File: src/rtl/conway_pkg.sv
// -----------------------------------------------------------------------------
// conway_pkg
// Shared types and sizing for the Game-of-Life datapath.
//   ctrl_state_t        : sequencer states (IDLE / RUN / HALTED)
//   DEFAULT_GRID_WIDTH  : default board columns
//   DEFAULT_GRID_HEIGHT : default board rows
//   grid_cells()        : number of cells for a given width/height
//   GRID_CELLS          : cell count of the default board
// -----------------------------------------------------------------------------
package conway_pkg;

    typedef enum logic [1:0] {
        IDLE   = 2'd0,
        RUN    = 2'd1,
        HALTED = 2'd2
    } ctrl_state_t;

    localparam int DEFAULT_GRID_WIDTH  = 8;
    localparam int DEFAULT_GRID_HEIGHT = 8;

    function automatic int grid_cells(input int width, input int height);
        return width * height;
    endfunction

    localparam int GRID_CELLS = grid_cells(DEFAULT_GRID_WIDTH, DEFAULT_GRID_HEIGHT);

endpackage

File: src/rtl/cell_grid.sv
// -----------------------------------------------------------------------------
// CELL_GRID
// Purely combinational Conway next-state array. Each cell counts its eight
// neighbours; cells outside the board are treated as dead (no wrap-around).
// Ports:
//   INPUT_STATE : current board, bit index = GRID_WIDTH*y + x
//   NEXT_STATE  : board after one generation, same indexing
// -----------------------------------------------------------------------------
module CELL_GRID
    import conway_pkg::*;
#(
    parameter int GRID_WIDTH  = DEFAULT_GRID_WIDTH,
    parameter int GRID_HEIGHT = DEFAULT_GRID_HEIGHT
) (
    input  logic [GRID_WIDTH*GRID_HEIGHT-1:0] INPUT_STATE,
    output logic [GRID_WIDTH*GRID_HEIGHT-1:0] NEXT_STATE
);

    for (genvar y = 0; y < GRID_HEIGHT; y++) begin : g_row
        for (genvar x = 0; x < GRID_WIDTH; x++) begin : g_col
            logic [7:0] nb;
            logic [3:0] live;

            // Neighbour slots are resolved at elaboration time, so edge cells
            // simply tie their off-board neighbours to zero.
            for (genvar k = 0; k < 9; k++) begin : g_nb
                localparam int NX   = x + (k % 3) - 1;
                localparam int NY   = y + (k / 3) - 1;
                localparam int SLOT = (k < 4) ? k : k - 1;
                if (k != 4) begin : g_slot
                    if (NX >= 0 && NX < GRID_WIDTH && NY >= 0 && NY < GRID_HEIGHT) begin : g_in
                        assign nb[SLOT] = INPUT_STATE[NY*GRID_WIDTH + NX];
                    end else begin : g_out
                        assign nb[SLOT] = 1'b0;
                    end
                end
            end

            assign live = {3'd0, nb[0]} + {3'd0, nb[1]} + {3'd0, nb[2]} + {3'd0, nb[3]}
                        + {3'd0, nb[4]} + {3'd0, nb[5]} + {3'd0, nb[6]} + {3'd0, nb[7]};

            // Birth on exactly 3, survival on 2 or 3.
            assign NEXT_STATE[y*GRID_WIDTH + x] =
                (live == 4'd3) || (INPUT_STATE[y*GRID_WIDTH + x] && (live == 4'd2));
        end
    end

endmodule

File: src/rtl/generation_controller.sv
// -----------------------------------------------------------------------------
// generation_controller
// Sequencer for the Game-of-Life datapath: holds the board register, loads
// boards over a valid/ready handshake, advances generations on STEP or
// free-running every PERIOD+1 cycles, counts generations (saturating) and
// halts when the board stops changing (still life or extinction).
// Ports:
//   CLK, RST_N  : clock (rising edge), asynchronous active-low reset
//   LOAD_VALID  : LOAD_DATA offered       LOAD_READY : load accepted (not RUN)
//   LOAD_DATA   : new board, bit index = GRID_WIDTH*y + x
//   START/STOP/STEP : commands, priority load > STOP > START > STEP
//   PERIOD      : free-run interval minus one
//   BOARD       : board register          GEN_COUNT  : generations since load
//   GEN_STROBE  : pulse the cycle after a generation was applied
//   RUNNING     : in RUN                  STABLE     : halted on still life
//   EXTINCT     : board is all zero
// -----------------------------------------------------------------------------
module generation_controller
    import conway_pkg::*;
#(
    parameter int GRID_WIDTH   = DEFAULT_GRID_WIDTH,
    parameter int GRID_HEIGHT  = DEFAULT_GRID_HEIGHT,
    parameter int GEN_WIDTH    = 16,
    parameter int PERIOD_WIDTH = 16
) (
    input  logic                              CLK,
    input  logic                              RST_N,
    input  logic                              LOAD_VALID,
    output logic                              LOAD_READY,
    input  logic [GRID_WIDTH*GRID_HEIGHT-1:0] LOAD_DATA,
    input  logic                              START,
    input  logic                              STOP,
    input  logic                              STEP,
    input  logic [PERIOD_WIDTH-1:0]           PERIOD,
    output logic [GRID_WIDTH*GRID_HEIGHT-1:0] BOARD,
    output logic [GEN_WIDTH-1:0]              GEN_COUNT,
    output logic                              GEN_STROBE,
    output logic                              RUNNING,
    output logic                              STABLE,
    output logic                              EXTINCT
);

    localparam int CELLS = grid_cells(GRID_WIDTH, GRID_HEIGHT);

    ctrl_state_t             state_q, state_d;
    logic [CELLS-1:0]        board_q, next_board;
    logic [GEN_WIDTH-1:0]    gen_count_q;
    logic [PERIOD_WIDTH-1:0] timer_q;
    logic                    gen_strobe_q, stable_q;

    logic load_xfer, is_still, period_hit;
    logic do_update, do_advance, timer_clear, timer_inc;

    CELL_GRID #(
        .GRID_WIDTH (GRID_WIDTH),
        .GRID_HEIGHT(GRID_HEIGHT)
    ) u_cell_grid (
        .INPUT_STATE(board_q),
        .NEXT_STATE (next_board)
    );

    assign load_xfer  = LOAD_VALID && (state_q != RUN);
    assign is_still   = (next_board == board_q);
    // Equality only: a PERIOD lowered below the timer waits for the wrap.
    assign period_hit = (timer_q == PERIOD);

    // State register.
    // NOTE: sequential state uses non-blocking (<=) so every flop samples the
    // pre-edge values; blocking here would create order-dependent races.
    always_ff @(posedge CLK or negedge RST_N) begin
        if (!RST_N) state_q <= IDLE;
        else        state_q <= state_d;
    end

    // Next-state logic.
    // NOTE: every always_comb output gets a default first so no path leaves it
    // unassigned, which would otherwise infer a latch.
    always_comb begin
        state_d = state_q;
        unique case (state_q)
            IDLE: begin
                if (load_xfer || STOP)      state_d = IDLE;
                else if (START)             state_d = RUN;
                else if (STEP && is_still)  state_d = HALTED;
            end
            RUN: begin
                if (STOP)                         state_d = IDLE;
                else if (period_hit && is_still)  state_d = HALTED;
            end
            HALTED: begin
                if (load_xfer || STOP) state_d = IDLE;
            end
            default: state_d = IDLE;
        endcase
    end

    // Datapath control decoded from state and commands.
    always_comb begin
        do_update   = 1'b0;
        timer_clear = 1'b0;
        timer_inc   = 1'b0;
        unique case (state_q)
            IDLE: begin
                if (!load_xfer && !STOP) begin
                    if (START)     timer_clear = 1'b1;
                    else if (STEP) do_update   = 1'b1;
                end
            end
            RUN: begin
                if (!STOP) begin
                    if (period_hit) begin
                        do_update   = 1'b1;
                        timer_clear = 1'b1;
                    end else begin
                        timer_inc = 1'b1;
                    end
                end
            end
            default: ;
        endcase
    end

    // An update on a still board only halts; it never counts or strobes.
    assign do_advance = do_update && !is_still;

    // Board, counter, timer and status flags.
    // NOTE: the board is a plain register (not a RAM), so it is reset along
    // with the rest; EXTINCT must read 1 straight out of reset.
    always_ff @(posedge CLK or negedge RST_N) begin
        if (!RST_N) begin
            board_q      <= '0;
            gen_count_q  <= '0;
            timer_q      <= '0;
            gen_strobe_q <= 1'b0;
            stable_q     <= 1'b0;
        end else begin
            gen_strobe_q <= do_advance;
            stable_q     <= (state_d == HALTED);

            if (load_xfer) begin
                board_q     <= LOAD_DATA;
                gen_count_q <= '0;
            end else if (do_advance) begin
                board_q <= next_board;
                if (gen_count_q != '1) gen_count_q <= gen_count_q + GEN_WIDTH'(1);
            end

            if (timer_clear)    timer_q <= '0;
            else if (timer_inc) timer_q <= timer_q + PERIOD_WIDTH'(1);
        end
    end

    assign LOAD_READY = (state_q != RUN);
    assign BOARD      = board_q;
    assign GEN_COUNT  = gen_count_q;
    assign GEN_STROBE = gen_strobe_q;
    assign RUNNING    = (state_q == RUN);
    assign STABLE     = stable_q;
    assign EXTINCT    = (board_q == '0);

endmodule
File: config.mk
export PLATFORM = ihp-sg13g2
export DESIGN_NAME = generation_controller
export DESIGN_NICKNAME = d
export VERILOG_FILES = /design/src/rtl/conway_pkg.sv /design/src/rtl/cell_grid.sv /design/src/rtl/generation_controller.sv
export SDC_FILE = /design/constraint.sdc
export NUM_CORES = 1
export LEC_CHECK = 0
export BUFFER_PORTS_ARGS = -buffer_cell sg13g2_buf_2
export CORE_MARGIN = 22
export CORE_UTILIZATION = 57
export CTS_CLUSTER_DIAMETER = 150
export DETAILED_ROUTE_END_ITERATION = 10
export PLACE_DENSITY = 0.8
export SYNTH_ARGS = -nofsm -noshare
export SYNTH_HDL_FRONTEND = slang
export SYNTH_HIERARCHICAL = 1
export SYNTH_SLANG_ARGS = --single-unit
File: constraint.sdc
create_clock -name CLK -period 2.5 [get_ports CLK]
set_input_delay 0.75 -clock CLK [delete_from_list [all_inputs] [get_ports CLK]]
set_output_delay 0.75 -clock CLK [all_outputs]
set_load 0.02 [all_outputs]
==> results by group, run 1 <==
Status
  – Outcome: finished with violations
  – Violated checks: fanout limit, setup timing

Cells and area
  – Register area: 4900 µm²
  – Layout cell share with drive strength beyond 1: 0.146
  – Final Cell Area: 37600 µm²
  – Layout Nets: 3536
  – Area Overhead vs Synth: 33.3%
  – Diodes inserted: 0
  – Number of fill cells in the layout: 1900
  – Post-route insts no fill: 3462
  – Area occupied by multi-input gates: 20000 µm²

Synth
  – Netlist cell types: 38
  – Largest family of logic cells by synthesized area: simple AND/OR/NAND/NOR gates
  – Synth Net Count: 2545
  – Xor/xnor share of the synthesized area: 0.138
  – Synthesized flop and latch total: 99
  – Top cells by area, synth: dfrbpq_1 17%, xnor2_1 11%, o21ai_1 10%
  – Syn avg cell area: 11.5 µm²
  – Sequential area share after synthesis: 0.172
  – Synthesized instance count: 2459
  – Post-synthesis mux area share: 0.00773
  – Compound-gate portion of the synthesized area: 0.265
  – Yosys warning count: 4
  – Post-synthesis simple-gate area fraction: 0.291
  – Yosys top cell area share: 0.172
  – Leading area contributor after synthesis: dfrbpq_1
  – Mapped Area: 28200 µm²

Setup path
  – Crit Path Max Fanout: 7
  – WS Path Type: reg2reg
  – CP bufs+invs: 7
  – Critical path endpoint category: flip-flop
  – Slowest Stage Delay on Critical Path: 0.25 ns
  – CP max stage cell: dfrbpq_2
  – Worst setup SP type: flip-flop
  – CP arrival: 3.61 ns
  – Critical Path RT: 2.61 ns
  – CP top delay family: simple AND/OR/NAND/NOR gates
  – Crit path cell chain: buf_1, a21oi_1, nor4_1, or2_1, or3_1, buf_1, a21oi_1, a221oi_1, buf_2, xnor2_1, nand4_1, nor4_2, nand4_1, buf_2, nand2_2, inv_4, or2_2, buf_8, buf_16, o21ai_1

Run
  – Max-cap viol count: 0

Routing
  – Initial drt markers: 3509
  – Routed length per placed instance: 33.1 µm
  – Vias: 26182
  – Metal2 wire length: 43500 µm
  – 1st-pass router iterations: 6
  – Wirelength, routed: 115000 µm
  – # DRC: 0
  – Post-route ant nets: 0
  – Drt via density: 7.56
  – Metal4 wire len: 29400 µm
  – DR WL Metal3: 40000 µm

Floorplan
  – Rows: 58
  – Die Width: 266 µm
  – Core Box Area: 48600 µm²
  – I/O pin cnt: 171
  – Die area: 70900 µm²
  – Tapcell Cnt: 0
  – Initial core utilization: 0.579
  – Height of the die: 266 µm

STA
  – Worst Clk Skew: 0.0107 ns
  – Final worst path period need: 3.50 ns
  – Fin worst setup slack: -0.997 ns
  – Max-slew violation count: 0
  – F_max: 0.286 GHz
  – Max-fanout violation count: 1
  – RSZ-0062 raised after global routing: yes
  – Slew headroom: 0.825
  – Crit share post-route: 1.40
  – Final Hold Viols: 0
  – Worst-Margin Slew: 0.438 ns
  – Final setup viols: 84

Global route
  – Largest net degree at the start of global routing: 17
  – Number of global-route vias before repair: 21774
  – Initial antenna violation count: 0
  – Total grt overflow: 0
  – All-layer global routing usage: 0.185
  – First-pass GRT wire length: 154000 µm

Clock tree
  – Clock root buffer: buf_8
  – Max H-tree Level: 4
  – # clock sinks: 99
  – Clk slew on worst S/H paths: 0.04 ns
  – Clock latency on the worst-skew pair: 0.32 ns
  – TritonCTS Buffers: 17
  – Clk buf depth: 2
  – CTS tree: done

Placement
  – HPWL Detailed: 73100 µm
  – Post-Place Cell Area: 34800 µm²
  – PortBufs: 170
  – Placed cell count: 3311
  – Gpl congestion: 0.554

Pwr
  – VDD IR-drop max: 12500 µV
  – Power Total: 15.1 mW
  – Power Dens Cells: 402 nW/µm²
  – Leak: 1030 nW

Min path
  – Type of the tightest min-delay check: reg2reg
-- final cells by class --
| class | instances | share of cell area |
|---|---|---|
| multi-input cells | 1939 | 0.531 |
| flip-flops and latches | 99 | 0.131 |
| clock inverters | 13 | 0.00188 |
| repair buffers | 1250 | 0.295 |
| inverters | 143 | 0.0210 |
| clock buffers | 18 | 0.0201 |
-- sequential cells by signal (all words and copies together) (netlist names) --
register and cells:
BOARD 64, GEN_COUNT 16, timer_q 16, GEN_STROBE 1, STABLE 1, state_q 1
-- placed cells by master (no fill, tap or decap), types with 68 or more instances in the layout --
| master | instances |
|---|---|
| nand3_1 | 82 |
| and2_1 | 73 |
| nand2_1 | 171 |
| dfrbpq_1 | 69 |
| nor3_1 | 68 |
| o21ai_1 | 314 |
| nor2_1 | 202 |
| a21oi_1 | 179 |
| xnor2_1 | 222 |
| a22oi_1 | 133 |
| inv_1 | 152 |
| buf_2 | 335 |
| buf_1 | 835 |
-- power by group --
group	switching (mW)	internal [mW]	total [mW]
clock	0.624	0.982	1.61
sequential	0.212	2.41	2.62
combinational	6.47	4.42	10.9
-- final timing paths --
path                                        from                     to  slack [ns]  depth (start not counted)
min in group asynchronous                  RST_N       STABLE$_DFF_PN0_        0.73                          1
hold reg to reg                 STABLE$_DFF_PN0_       STABLE$_DFF_PN0_        0.34                          2
setup / recovery           BOARD[21]$_DFFE_PN0P_  BOARD[24]$_DFFE_PN0P_        -1.0                         20
hold / removal                  STABLE$_DFF_PN0_       STABLE$_DFF_PN0_        0.34                          2
max in group asynchronous                  RST_N  BOARD[21]$_DFFE_PN0P_        1.08                          3
setup reg to reg           BOARD[21]$_DFFE_PN0P_  BOARD[24]$_DFFE_PN0P_        -1.0                         20
-- per-layer routing --
metal | up-vias | part of all wire | track usage
Metal1 | 10591 | - | -
Metal2 | 11436 | 0.38 | 0.464
Metal3 | 3838 | 0.35 | 0.237
Metal4 | 317 | 0.26 | 0.0736
Metal5 | - | 0.015 | 0.00118
-- timing repair --
item                       CTS  global route
resized for setup           62            73
setup endpoints to repair   84            84
setup buffers               95            42
pin swaps                   60            97
hold buffers                 0             0
-- synthesized netlist by cell type, drive strengths merged --
| cell | count |
|---|---|
| or4 | 5 |
| nor2b | 23 |
| and4 | 13 |
| mux2 | 12 |
| a21oi | 188 |
| nand3 | 82 |
| inv | 143 |
| and2 | 74 |
| a22oi | 133 |
| or2 | 52 |
| xor2 | 45 |
| xnor2 | 222 |
| a221oi | 44 |
| nand3b | 10 |
| and3 | 20 |
| nand2 | 172 |
| nor4 | 60 |
| nand2b | 51 |
| nor2 | 208 |
| o21ai | 314 |
| or3 | 23 |
| nor3 | 71 |
| dfrbpq | 99 |
| buf | 278 |
| nand4 | 53 |
| a21o | 64 |
-- metrics by stage --
stage / setup WS [ns] / setup TNS, ns / hold slack, ns / util
6_report: -0.997 / -70.30 / 0.336 / 0.773
5_1_grt: -1.11 / -76.95 / 0.355 / 0.773
4_1_cts: -0.539 / -37.80 / 0.330 / 0.757
3_5_place_dp: -0.640 / -44.11 / 0.319 / 0.715
3_3_place_gp: -0.460 / -33.43 / 0.307 / 0.715
2_1_floorplan: 0.000196 / 0 / 0.290 / -
-- worst min-delay path, cell delays in order, from the launching register on --
cell      delay, ns
dfrbpq_1       0.20
nand3b_1       0.05
o21ai_1        0.05
-- logic make-up (layout without fill, tap and decap cells) --
logic type	count (synthesis)	in the layout
compound gates	743	743
xor+xnor	267	267
buf+inv	421	1424
flops	99	99
mux	12	12
simple gates	917	917
Note: power is estimated with default switching activity, not from simulation.
==> run 2, diff against run 1 <==
--- a/config.mk
+++ b/config.mk
@@ -11,6 +11,7 @@
 export CTS_CLUSTER_DIAMETER = 150
 export DETAILED_ROUTE_END_ITERATION = 10
 export PLACE_DENSITY = 0.8
+export SKIP_CTS_REPAIR_TIMING = 1
 export SYNTH_ARGS = -nofsm -noshare
 export SYNTH_HDL_FRONTEND = slang
 export SYNTH_HIERARCHICAL = 1
==> results by group, run 2 (synthesis results as in run 1) <==
Routing
  – Vias: 23808 (-9.1%)
  – Drt via density: 7.03 (-7.1%)
  – Routed length per placed instance: 28.7 µm (-13%)
  – Metal4 wire len: 19700 µm (-33%)
  – Metal2 wire length: 41200 µm (-5.3%)
  – Post-route ant nets: 0 (unchanged)
  – # DRC: 0 (unchanged)
  – Wirelength, routed: 97100 µm (-15%)
  – DR WL Metal3: 35600 µm (-11%)
  – Initial drt markers: 2772 (-21%)
  – 1st-pass router iterations: 5 (-1)

Setup path
  – Critical path endpoint category: flip-flop
  – Crit path cell chain: buf_2, xnor2_1, buf_2, xnor2_1, xnor2_1, buf_1, xnor2_1, a22oi_1, a22oi_1, xnor2_1, nand4_1, nor4_2, nand4_1, buf_2, nand2_2, inv_4, or2_1, buf_8, buf_16, o21ai_1
  – Slowest Stage Delay on Critical Path: 0.33 ns (+0.08 ns)
  – R2r endpoint: BOARD[22]$_DFFE_PN0P_
  – R2R depth: 20 (unchanged)
  – Cell mode on critical path: xnor2_1
  – CP arrival: 3.65 ns (+0.04 ns)
  – Crit Path Max Fanout: 7 (unchanged)
  – Critical Path Source: BOARD[29]$_DFFE_PN0P_
  – CP top delay family: simple AND/OR/NAND/NOR gates
  – Worst setup SP type: flip-flop
  – WS Path Type: reg2reg
  – Critical Path RT: 2.60 ns (about the same)
  – CP max stage cell: nand4_1
  – FF-to-FF Start: BOARD[29]$_DFFE_PN0P_
  – R2r setup slk: -1.05 ns (-0.05 ns)
  – CP bufs+invs: 7 (unchanged)

Floorplan
  – Core Box Area: 48600 µm² (unchanged)
  – Die area: 70900 µm² (unchanged)
  – I/O pin cnt: 171 (unchanged)
  – Tapcell Cnt: 0 (unchanged)
  – Height of the die: 266 µm (unchanged)
  – Rows: 58 (unchanged)
  – Die Width: 266 µm (unchanged)
  – Initial core utilization: 0.579 (unchanged)

Clock tree
  – Clock root buffer: buf_8
  – Clk slew on worst S/H paths: 0.04 ns (about the same)
  – Clock latency on the worst-skew pair: 0.31 ns (about the same)
  – Max H-tree Level: 4 (unchanged)
  – TritonCTS Buffers: 17 (unchanged)
  – Clk buf depth: 2 (unchanged)
  – CTS tree: done
  – # clock sinks: 99 (unchanged)

Pwr
  – Power Total: 13.9 mW (-7.9%)
  – Int Pwr: 7.48 mW (-4.3%)
  – Switching Share: 0.463 (-0.0203)
  – Clock network fraction of total power: 0.113 (+0.007)
  – Power Dens Cells: 383 nW/µm² (-4.8%)
  – Leak: 1040 nW (+1.3%)
  – VDD IR-drop max: 22700 µV (+82%)
  – NetSw: 6.44 mW (-12%)
  – Gate power share: 0.699 (-0.021)
  – Sequential fraction of design power: 0.188 (+0.014)

Placement
  – Post-Place Cell Area: 34800 µm² (unchanged)
  – HPWL Detailed: 73100 µm (unchanged)
  – Post-Place Setup Slack: -0.640 ns (unchanged)
  – Gpl congestion: 0.554 (unchanged)
  – PortBufs: 170 (unchanged)

STA
  – Worst-Margin Slew: 0.413 ns (-0.0255 ns)
  – Max-fanout violation count: 1 (unchanged)
  – RSZ-0062 raised after global routing: yes
  – Final hold slack: 0.337 ns (+0.000750 ns)
  – Slew headroom: 0.835 (+0.0102)
  – Fin worst setup slack: -1.05 ns (-0.0538 ns)
  – Final worst path period need: 3.55 ns (+0.0538 ns)
  – Final setup viols: 84 (unchanged)
  – Final Hold Viols: 0 (unchanged)
  – Max-slew violation count: 0 (unchanged)
  – Worst Clk Skew: 0.0104 ns (-0.000254 ns)
  – F_max: 0.282 GHz (-1.5%)
  – Crit share post-route: 1.42 (+0.0215)

Min path
  – Type of the tightest min-delay check: reg2reg
  – Hold Path Origin: STABLE$_DFF_PN0_
  – Hold depth: 2 (unchanged)
  – WHS Endpoint: STABLE$_DFF_PN0_

Cells and area
  – Area Overhead vs Synth: 29.0%
  – Most common cell after layout, fill and taps aside: buf_1
  – Max FFs per register: 64 (unchanged)
  – Layout Nets: 3461 (-2.1%)
  – Most frequent cells in the layout: 787 x buf_1, 330 x buf_2, 314 x o21ai_1
  – Diodes inserted: 0 (unchanged)
  – Layout cell share with drive strength beyond 1: 0.136 (-0.00975)
  – Final Cell Area: 36300 µm² (-3.2%)
  – Number of fill cells in the layout: 2160 (+14%)
  – Final Util: 0.747 (-0.0251)

Global route
  – Largest net degree at the start of global routing: 17 (unchanged)
  – Initial antenna violation count: 0 (unchanged)
  – Total grt overflow: 0 (unchanged)
  – All-layer global routing usage: 0.167 (-0.0181)
  – First-pass GRT wire length: 140000 µm (-9.1%)
  – Number of global-route vias before repair: 20187 (-7.3%)

Run
  – Max-cap viol count: 0 (unchanged)

Status
  – Outcome: finished with violations
  – Violated checks: fanout limit, setup timing
-- run 2: cell count changes in the layout (fill, tap and decap cells not counted), sizes merged --
cell,previous run,this run
buf,1268,1193
-- run 2: worst reg2reg max path: stages (launching register included) --
cell      delay (ns)
dfrbpq_2        0.21
buf_2           0.15
xnor2_1         0.16
buf_2           0.14
xnor2_1         0.10
xnor2_1         0.22
buf_1           0.15
xnor2_1         0.12
a22oi_1         0.11
a22oi_1         0.16
xnor2_1         0.15
nand4_1         0.33
nor4_2          0.31
nand4_1         0.21
buf_2           0.13
nand2_2         0.05
inv_4           0.04
or2_1           0.16
buf_8           0.11
buf_16          0.08
o21ai_1         0.28
-- run 2: layout make-up --
cell class / instances / area (µm²) / area share
inverters: 143 / 787 / 0.0217
multi-input cells: 1939 / 19900 / 0.546
clock inverters: 13 / 70.8 / 0.00195
clock buffers: 18 / 757 / 0.0208
repair buffers: 1175 / 9960 / 0.274
flip-flops and latches: 99 / 4900 / 0.135
-- run 2: worst max path at each step --
stage                                     endpoint  slack, ns  depth (start not counted)
after floorplan               BOARD[0]$_DFFE_PN0P_     0.0002                         18
after global placement    GEN_COUNT[2]$_DFFE_PN0P_      -0.46                         21
after detailed placement     BOARD[22]$_DFFE_PN0P_      -0.64                         21
after CTS                    BOARD[22]$_DFFE_PN0P_      -0.95                         21
after global routing         BOARD[22]$_DFFE_PN0P_      -1.08                         20
final                        BOARD[22]$_DFFE_PN0P_      -1.05                         20
-- run 2: metrics by stage --
stage               std cells  setup TNS (ns)
floorplan                2459               0
global placement         3311          -33.43
detailed placement       3311          -44.11
CTS                      3342          -60.96
global route             3387          -71.04
finish                   3387          -69.37
-- run 2: power groups by stage --
stage                     registers [mW]  clock network, mW  logic (mW)
after floorplan                     2.67                  0        5.53
after global placement              2.61                  0        8.42
after detailed placement            2.62                  0        8.87
after CTS                           2.60               1.57        9.05
after global routing                2.63               1.63        10.3
final                               2.61               1.58        9.73
-- run 2: metal layers --
layer   GRT usage  share of wire  vias up
Metal5          0         0.0061        -
Metal4     0.0473           0.20      114
Metal3      0.221           0.37     2687
Metal2      0.430           0.42    10575
Metal1          -              -    10432
==> run 3, diff against run 2 <==
--- a/config.mk
+++ b/config.mk
@@ -6,11 +6,13 @@
 export NUM_CORES = 1
 export LEC_CHECK = 0
 export BUFFER_PORTS_ARGS = -buffer_cell sg13g2_buf_2
+export CELL_PAD_IN_SITES_DETAIL_PLACEMENT = 1
+export CELL_PAD_IN_SITES_GLOBAL_PLACEMENT = 1
 export CORE_MARGIN = 22
-export CORE_UTILIZATION = 57
+export CORE_UTILIZATION = 43
 export CTS_CLUSTER_DIAMETER = 150
 export DETAILED_ROUTE_END_ITERATION = 10
-export PLACE_DENSITY = 0.8
+export PLACE_DENSITY_LB_ADDON = 0.1
 export SKIP_CTS_REPAIR_TIMING = 1
 export SYNTH_ARGS = -nofsm -noshare
 export SYNTH_HDL_FRONTEND = slang
==> results by group, run 3 (synthesis results as in run 1) <==
Status
  – Outcome: finished with violations
  – Violated checks: fanout limit, setup timing

Routing
  – 1st-pass router iterations: 5 (unchanged)
  – # DRC: 0 (unchanged)
  – Routed length per placed instance: 29.6 µm (+3.2%)
  – Initial drt markers: 1815 (-35%)
  – Wirelength, routed: 100000 µm (+3.1%)
  – Vias: 21829 (-8.3%)
  – Drt via density: 6.45 (-8.3%)
  – Post-route ant nets: 0 (unchanged)

Cells and area
  – Area occupied by multi-input gates: 20000 µm² (+0.75%)
  – Most frequent cells in the layout: 742 x buf_1, 344 x buf_2, 314 x o21ai_1
  – Area Overhead vs Synth: 30.7%
  – Diodes inserted: 0 (unchanged)
  – Register area: 4910 µm² (+0.11%)
  – Most common cell after layout, fill and taps aside: buf_1
  – Layout Nets: 3458 (-0.087%)
  – Max FFs per register: 64 (unchanged)
  – Layout cell share with drive strength beyond 1: 0.156 (+0.0199)
  – Number of fill cells in the layout: 5214 (+140%)

STA
  – Max-slew violation count: 0 (unchanged)
  – Crit share post-route: 1.28 (-0.139)
  – Final worst path period need: 3.20 ns (-0.346 ns)
  – F_max: 0.312 GHz (+11%)
  – Final setup viols: 83 (-1.2%)
  – Worst-Margin Slew: 0.425 ns (+0.0126 ns)
  – Fin worst setup slack: -0.704 ns (+0.346 ns)
  – Final Hold Viols: 0 (unchanged)
  – Setup TNS Final: -50.93 ns (+18.44 ns)
  – Slew headroom: 0.830 (-0.00502)
  – Max-fanout violation count: 1 (unchanged)
  – Worst Clk Skew: 0.00757 ns (-0.00285 ns)
  – Final hold slack: 0.324 ns (-0.0133 ns)
  – RSZ-0062 raised after global routing: yes

Clock tree
  – CTS tree: done
  – Clock latency on the worst-skew pair: 0.31 ns (about the same)
  – Clk slew on worst S/H paths: 0.03 ns (about the same)
  – Max H-tree Level: 4 (unchanged)
  – Clock root buffer: buf_8
  – Clk buf depth: 2 (unchanged)
  – # clock sinks: 99 (unchanged)
  – TritonCTS Buffers: 17 (unchanged)

Setup path
  – R2r endpoint: BOARD[51]$_DFFE_PN0P_
  – R2r setup slk: -0.70 ns (+0.35 ns)
  – Worst setup SP type: flip-flop
  – FF-to-FF Start: BOARD[10]$_DFFE_PN0P_
  – Worst Setup EP: BOARD[51]$_DFFE_PN0P_
  – Crit path cell chain: xnor2_1, buf_2, xnor2_1, xnor2_1, buf_1, buf_1, xnor2_1, o21ai_1, a221oi_1, xnor2_1, nand4_1, nor4_1, nand4_1, nand2_2, inv_4, or2_2, buf_8, buf_4, o21ai_1
  – Slowest Stage Delay on Critical Path: 0.29 ns (-0.04 ns)
  – CP top delay family: simple AND/OR/NAND/NOR gates
  – WS Path Type: reg2reg
  – CP max stage cell: nand4_1
  – Critical Path Source: BOARD[10]$_DFFE_PN0P_
  – R2R depth: 19 (-5.0%)
  – Crit Path Max Fanout: 8 (+1)
  – CP arrival: 3.37 ns (-0.28 ns)
  – Stages on the worst setup path: 19 (-5.0%)
  – Critical Path RT: 2.66 ns (+0.06 ns)
  – Critical path endpoint category: flip-flop
  – CP bufs+invs: 6 (-1)
  – Cell mode on critical path: xnor2_1

Min path
  – Hold depth: 2 (unchanged)
  – Type of the tightest min-delay check: reg2reg

Global route
  – All-layer global routing usage: 0.139 (-0.0281)
  – Largest net degree at the start of global routing: 17 (unchanged)
  – Number of global-route vias before repair: 20791 (+3.0%)
  – Total grt overflow: 0 (unchanged)
  – Initial antenna violation count: 0 (unchanged)
  – First-pass GRT wire length: 148000 µm (+6.1%)

Floorplan
  – Tapcell Cnt: 0 (unchanged)
  – Die area: 90000 µm² (+27%)
  – I/O pin cnt: 171 (unchanged)
  – Height of the die: 300 µm (+13%)
  – Core Box Area: 64800 µm² (+33%)
  – Rows: 67 (+16%)
  – Initial core utilization: 0.435 (-0.145)
  – Die Width: 300 µm (+13%)

Run
  – Max-cap viol count: 0 (unchanged)

Placement
  – PortBufs: 170 (unchanged)
  – Gpl congestion: 0.522 (-5.8%)
  – HPWL Detailed: 81900 µm (+12%)

Pwr
  – Power Total: 14.0 mW (+0.86%)
  – Leak: 1540 nW (+48%)
  – VDD IR-drop max: 11000 µV (-52%)
  – Power Dens Cells: 381 nW/µm² (-0.48%)
==> run 3: cell types whose count changed in the layout (fill, tap and decap cells not counted), sizes merged <==
cell,delta
buf,-2
==> run 3: cell type report <==
cell class	count	share of cell area
clock buffers	19	0.0207
inverters	143	0.0216
clock inverters	13	0.00192
repair buffers	1172	0.279
multi-input cells	1939	0.543
flip-flops and latches	99	0.133
==> run 3: per-stage QoR <==
| stage | util | instances | area, µm² | worst slack, ns |
|---|---|---|---|---|
| after floorplan | - | 2459 | 28300 | 0.000196 |
| after global routing | 0.568 | 3385 | 36800 | -0.787 |
| final | 0.568 | 3385 | 36800 | -0.704 |
| after CTS | 0.551 | 3337 | 35700 | -0.851 |
| after global placement | 0.538 | 3305 | 34900 | -0.705 |
| after detailed placement | 0.538 | 3305 | 34900 | -0.842 |
==> run 3: where the power goes <==
group          internal (mW)  switching, mW
clock network          0.986          0.596
logic                   4.25           5.59
registers               2.41          0.211
total                   7.64           6.39
==> run 3: worst min path at each step <==
stage | from | end | slack, ns
after global placement | timer_q[0]$_DFFE_PN0P_ | timer_q[0]$_DFFE_PN0P_ | 0.31
after floorplan | timer_q[0]$_DFFE_PN0P_ | timer_q[0]$_DFFE_PN0P_ | 0.29
after global routing | timer_q[0]$_DFFE_PN0P_ | timer_q[0]$_DFFE_PN0P_ | 0.34
final | timer_q[0]$_DFFE_PN0P_ | timer_q[0]$_DFFE_PN0P_ | 0.32
after CTS | timer_q[0]$_DFFE_PN0P_ | timer_q[0]$_DFFE_PN0P_ | 0.32
after detailed placement | timer_q[0]$_DFFE_PN0P_ | timer_q[0]$_DFFE_PN0P_ | 0.31
==> run 3: worst register-to-register path: cells and delay by family, from the launching register on <==
| family | cells | stage delay, ns |
|---|---|---|
| compound gates | 3 | 0.39 |
| xor+xnor | 5 | 0.81 |
| simple gates | 5 | 1.04 |
| flops | 1 | 0.23 |
| buf+inv | 6 | 0.59 |
==> run 3: routing by layer <==
metal	global-route usage	routed length (µm)
Metal2	0.370	52600
Metal3	0.200	40100
Metal4	0.00671	7320
Metal5	0	123
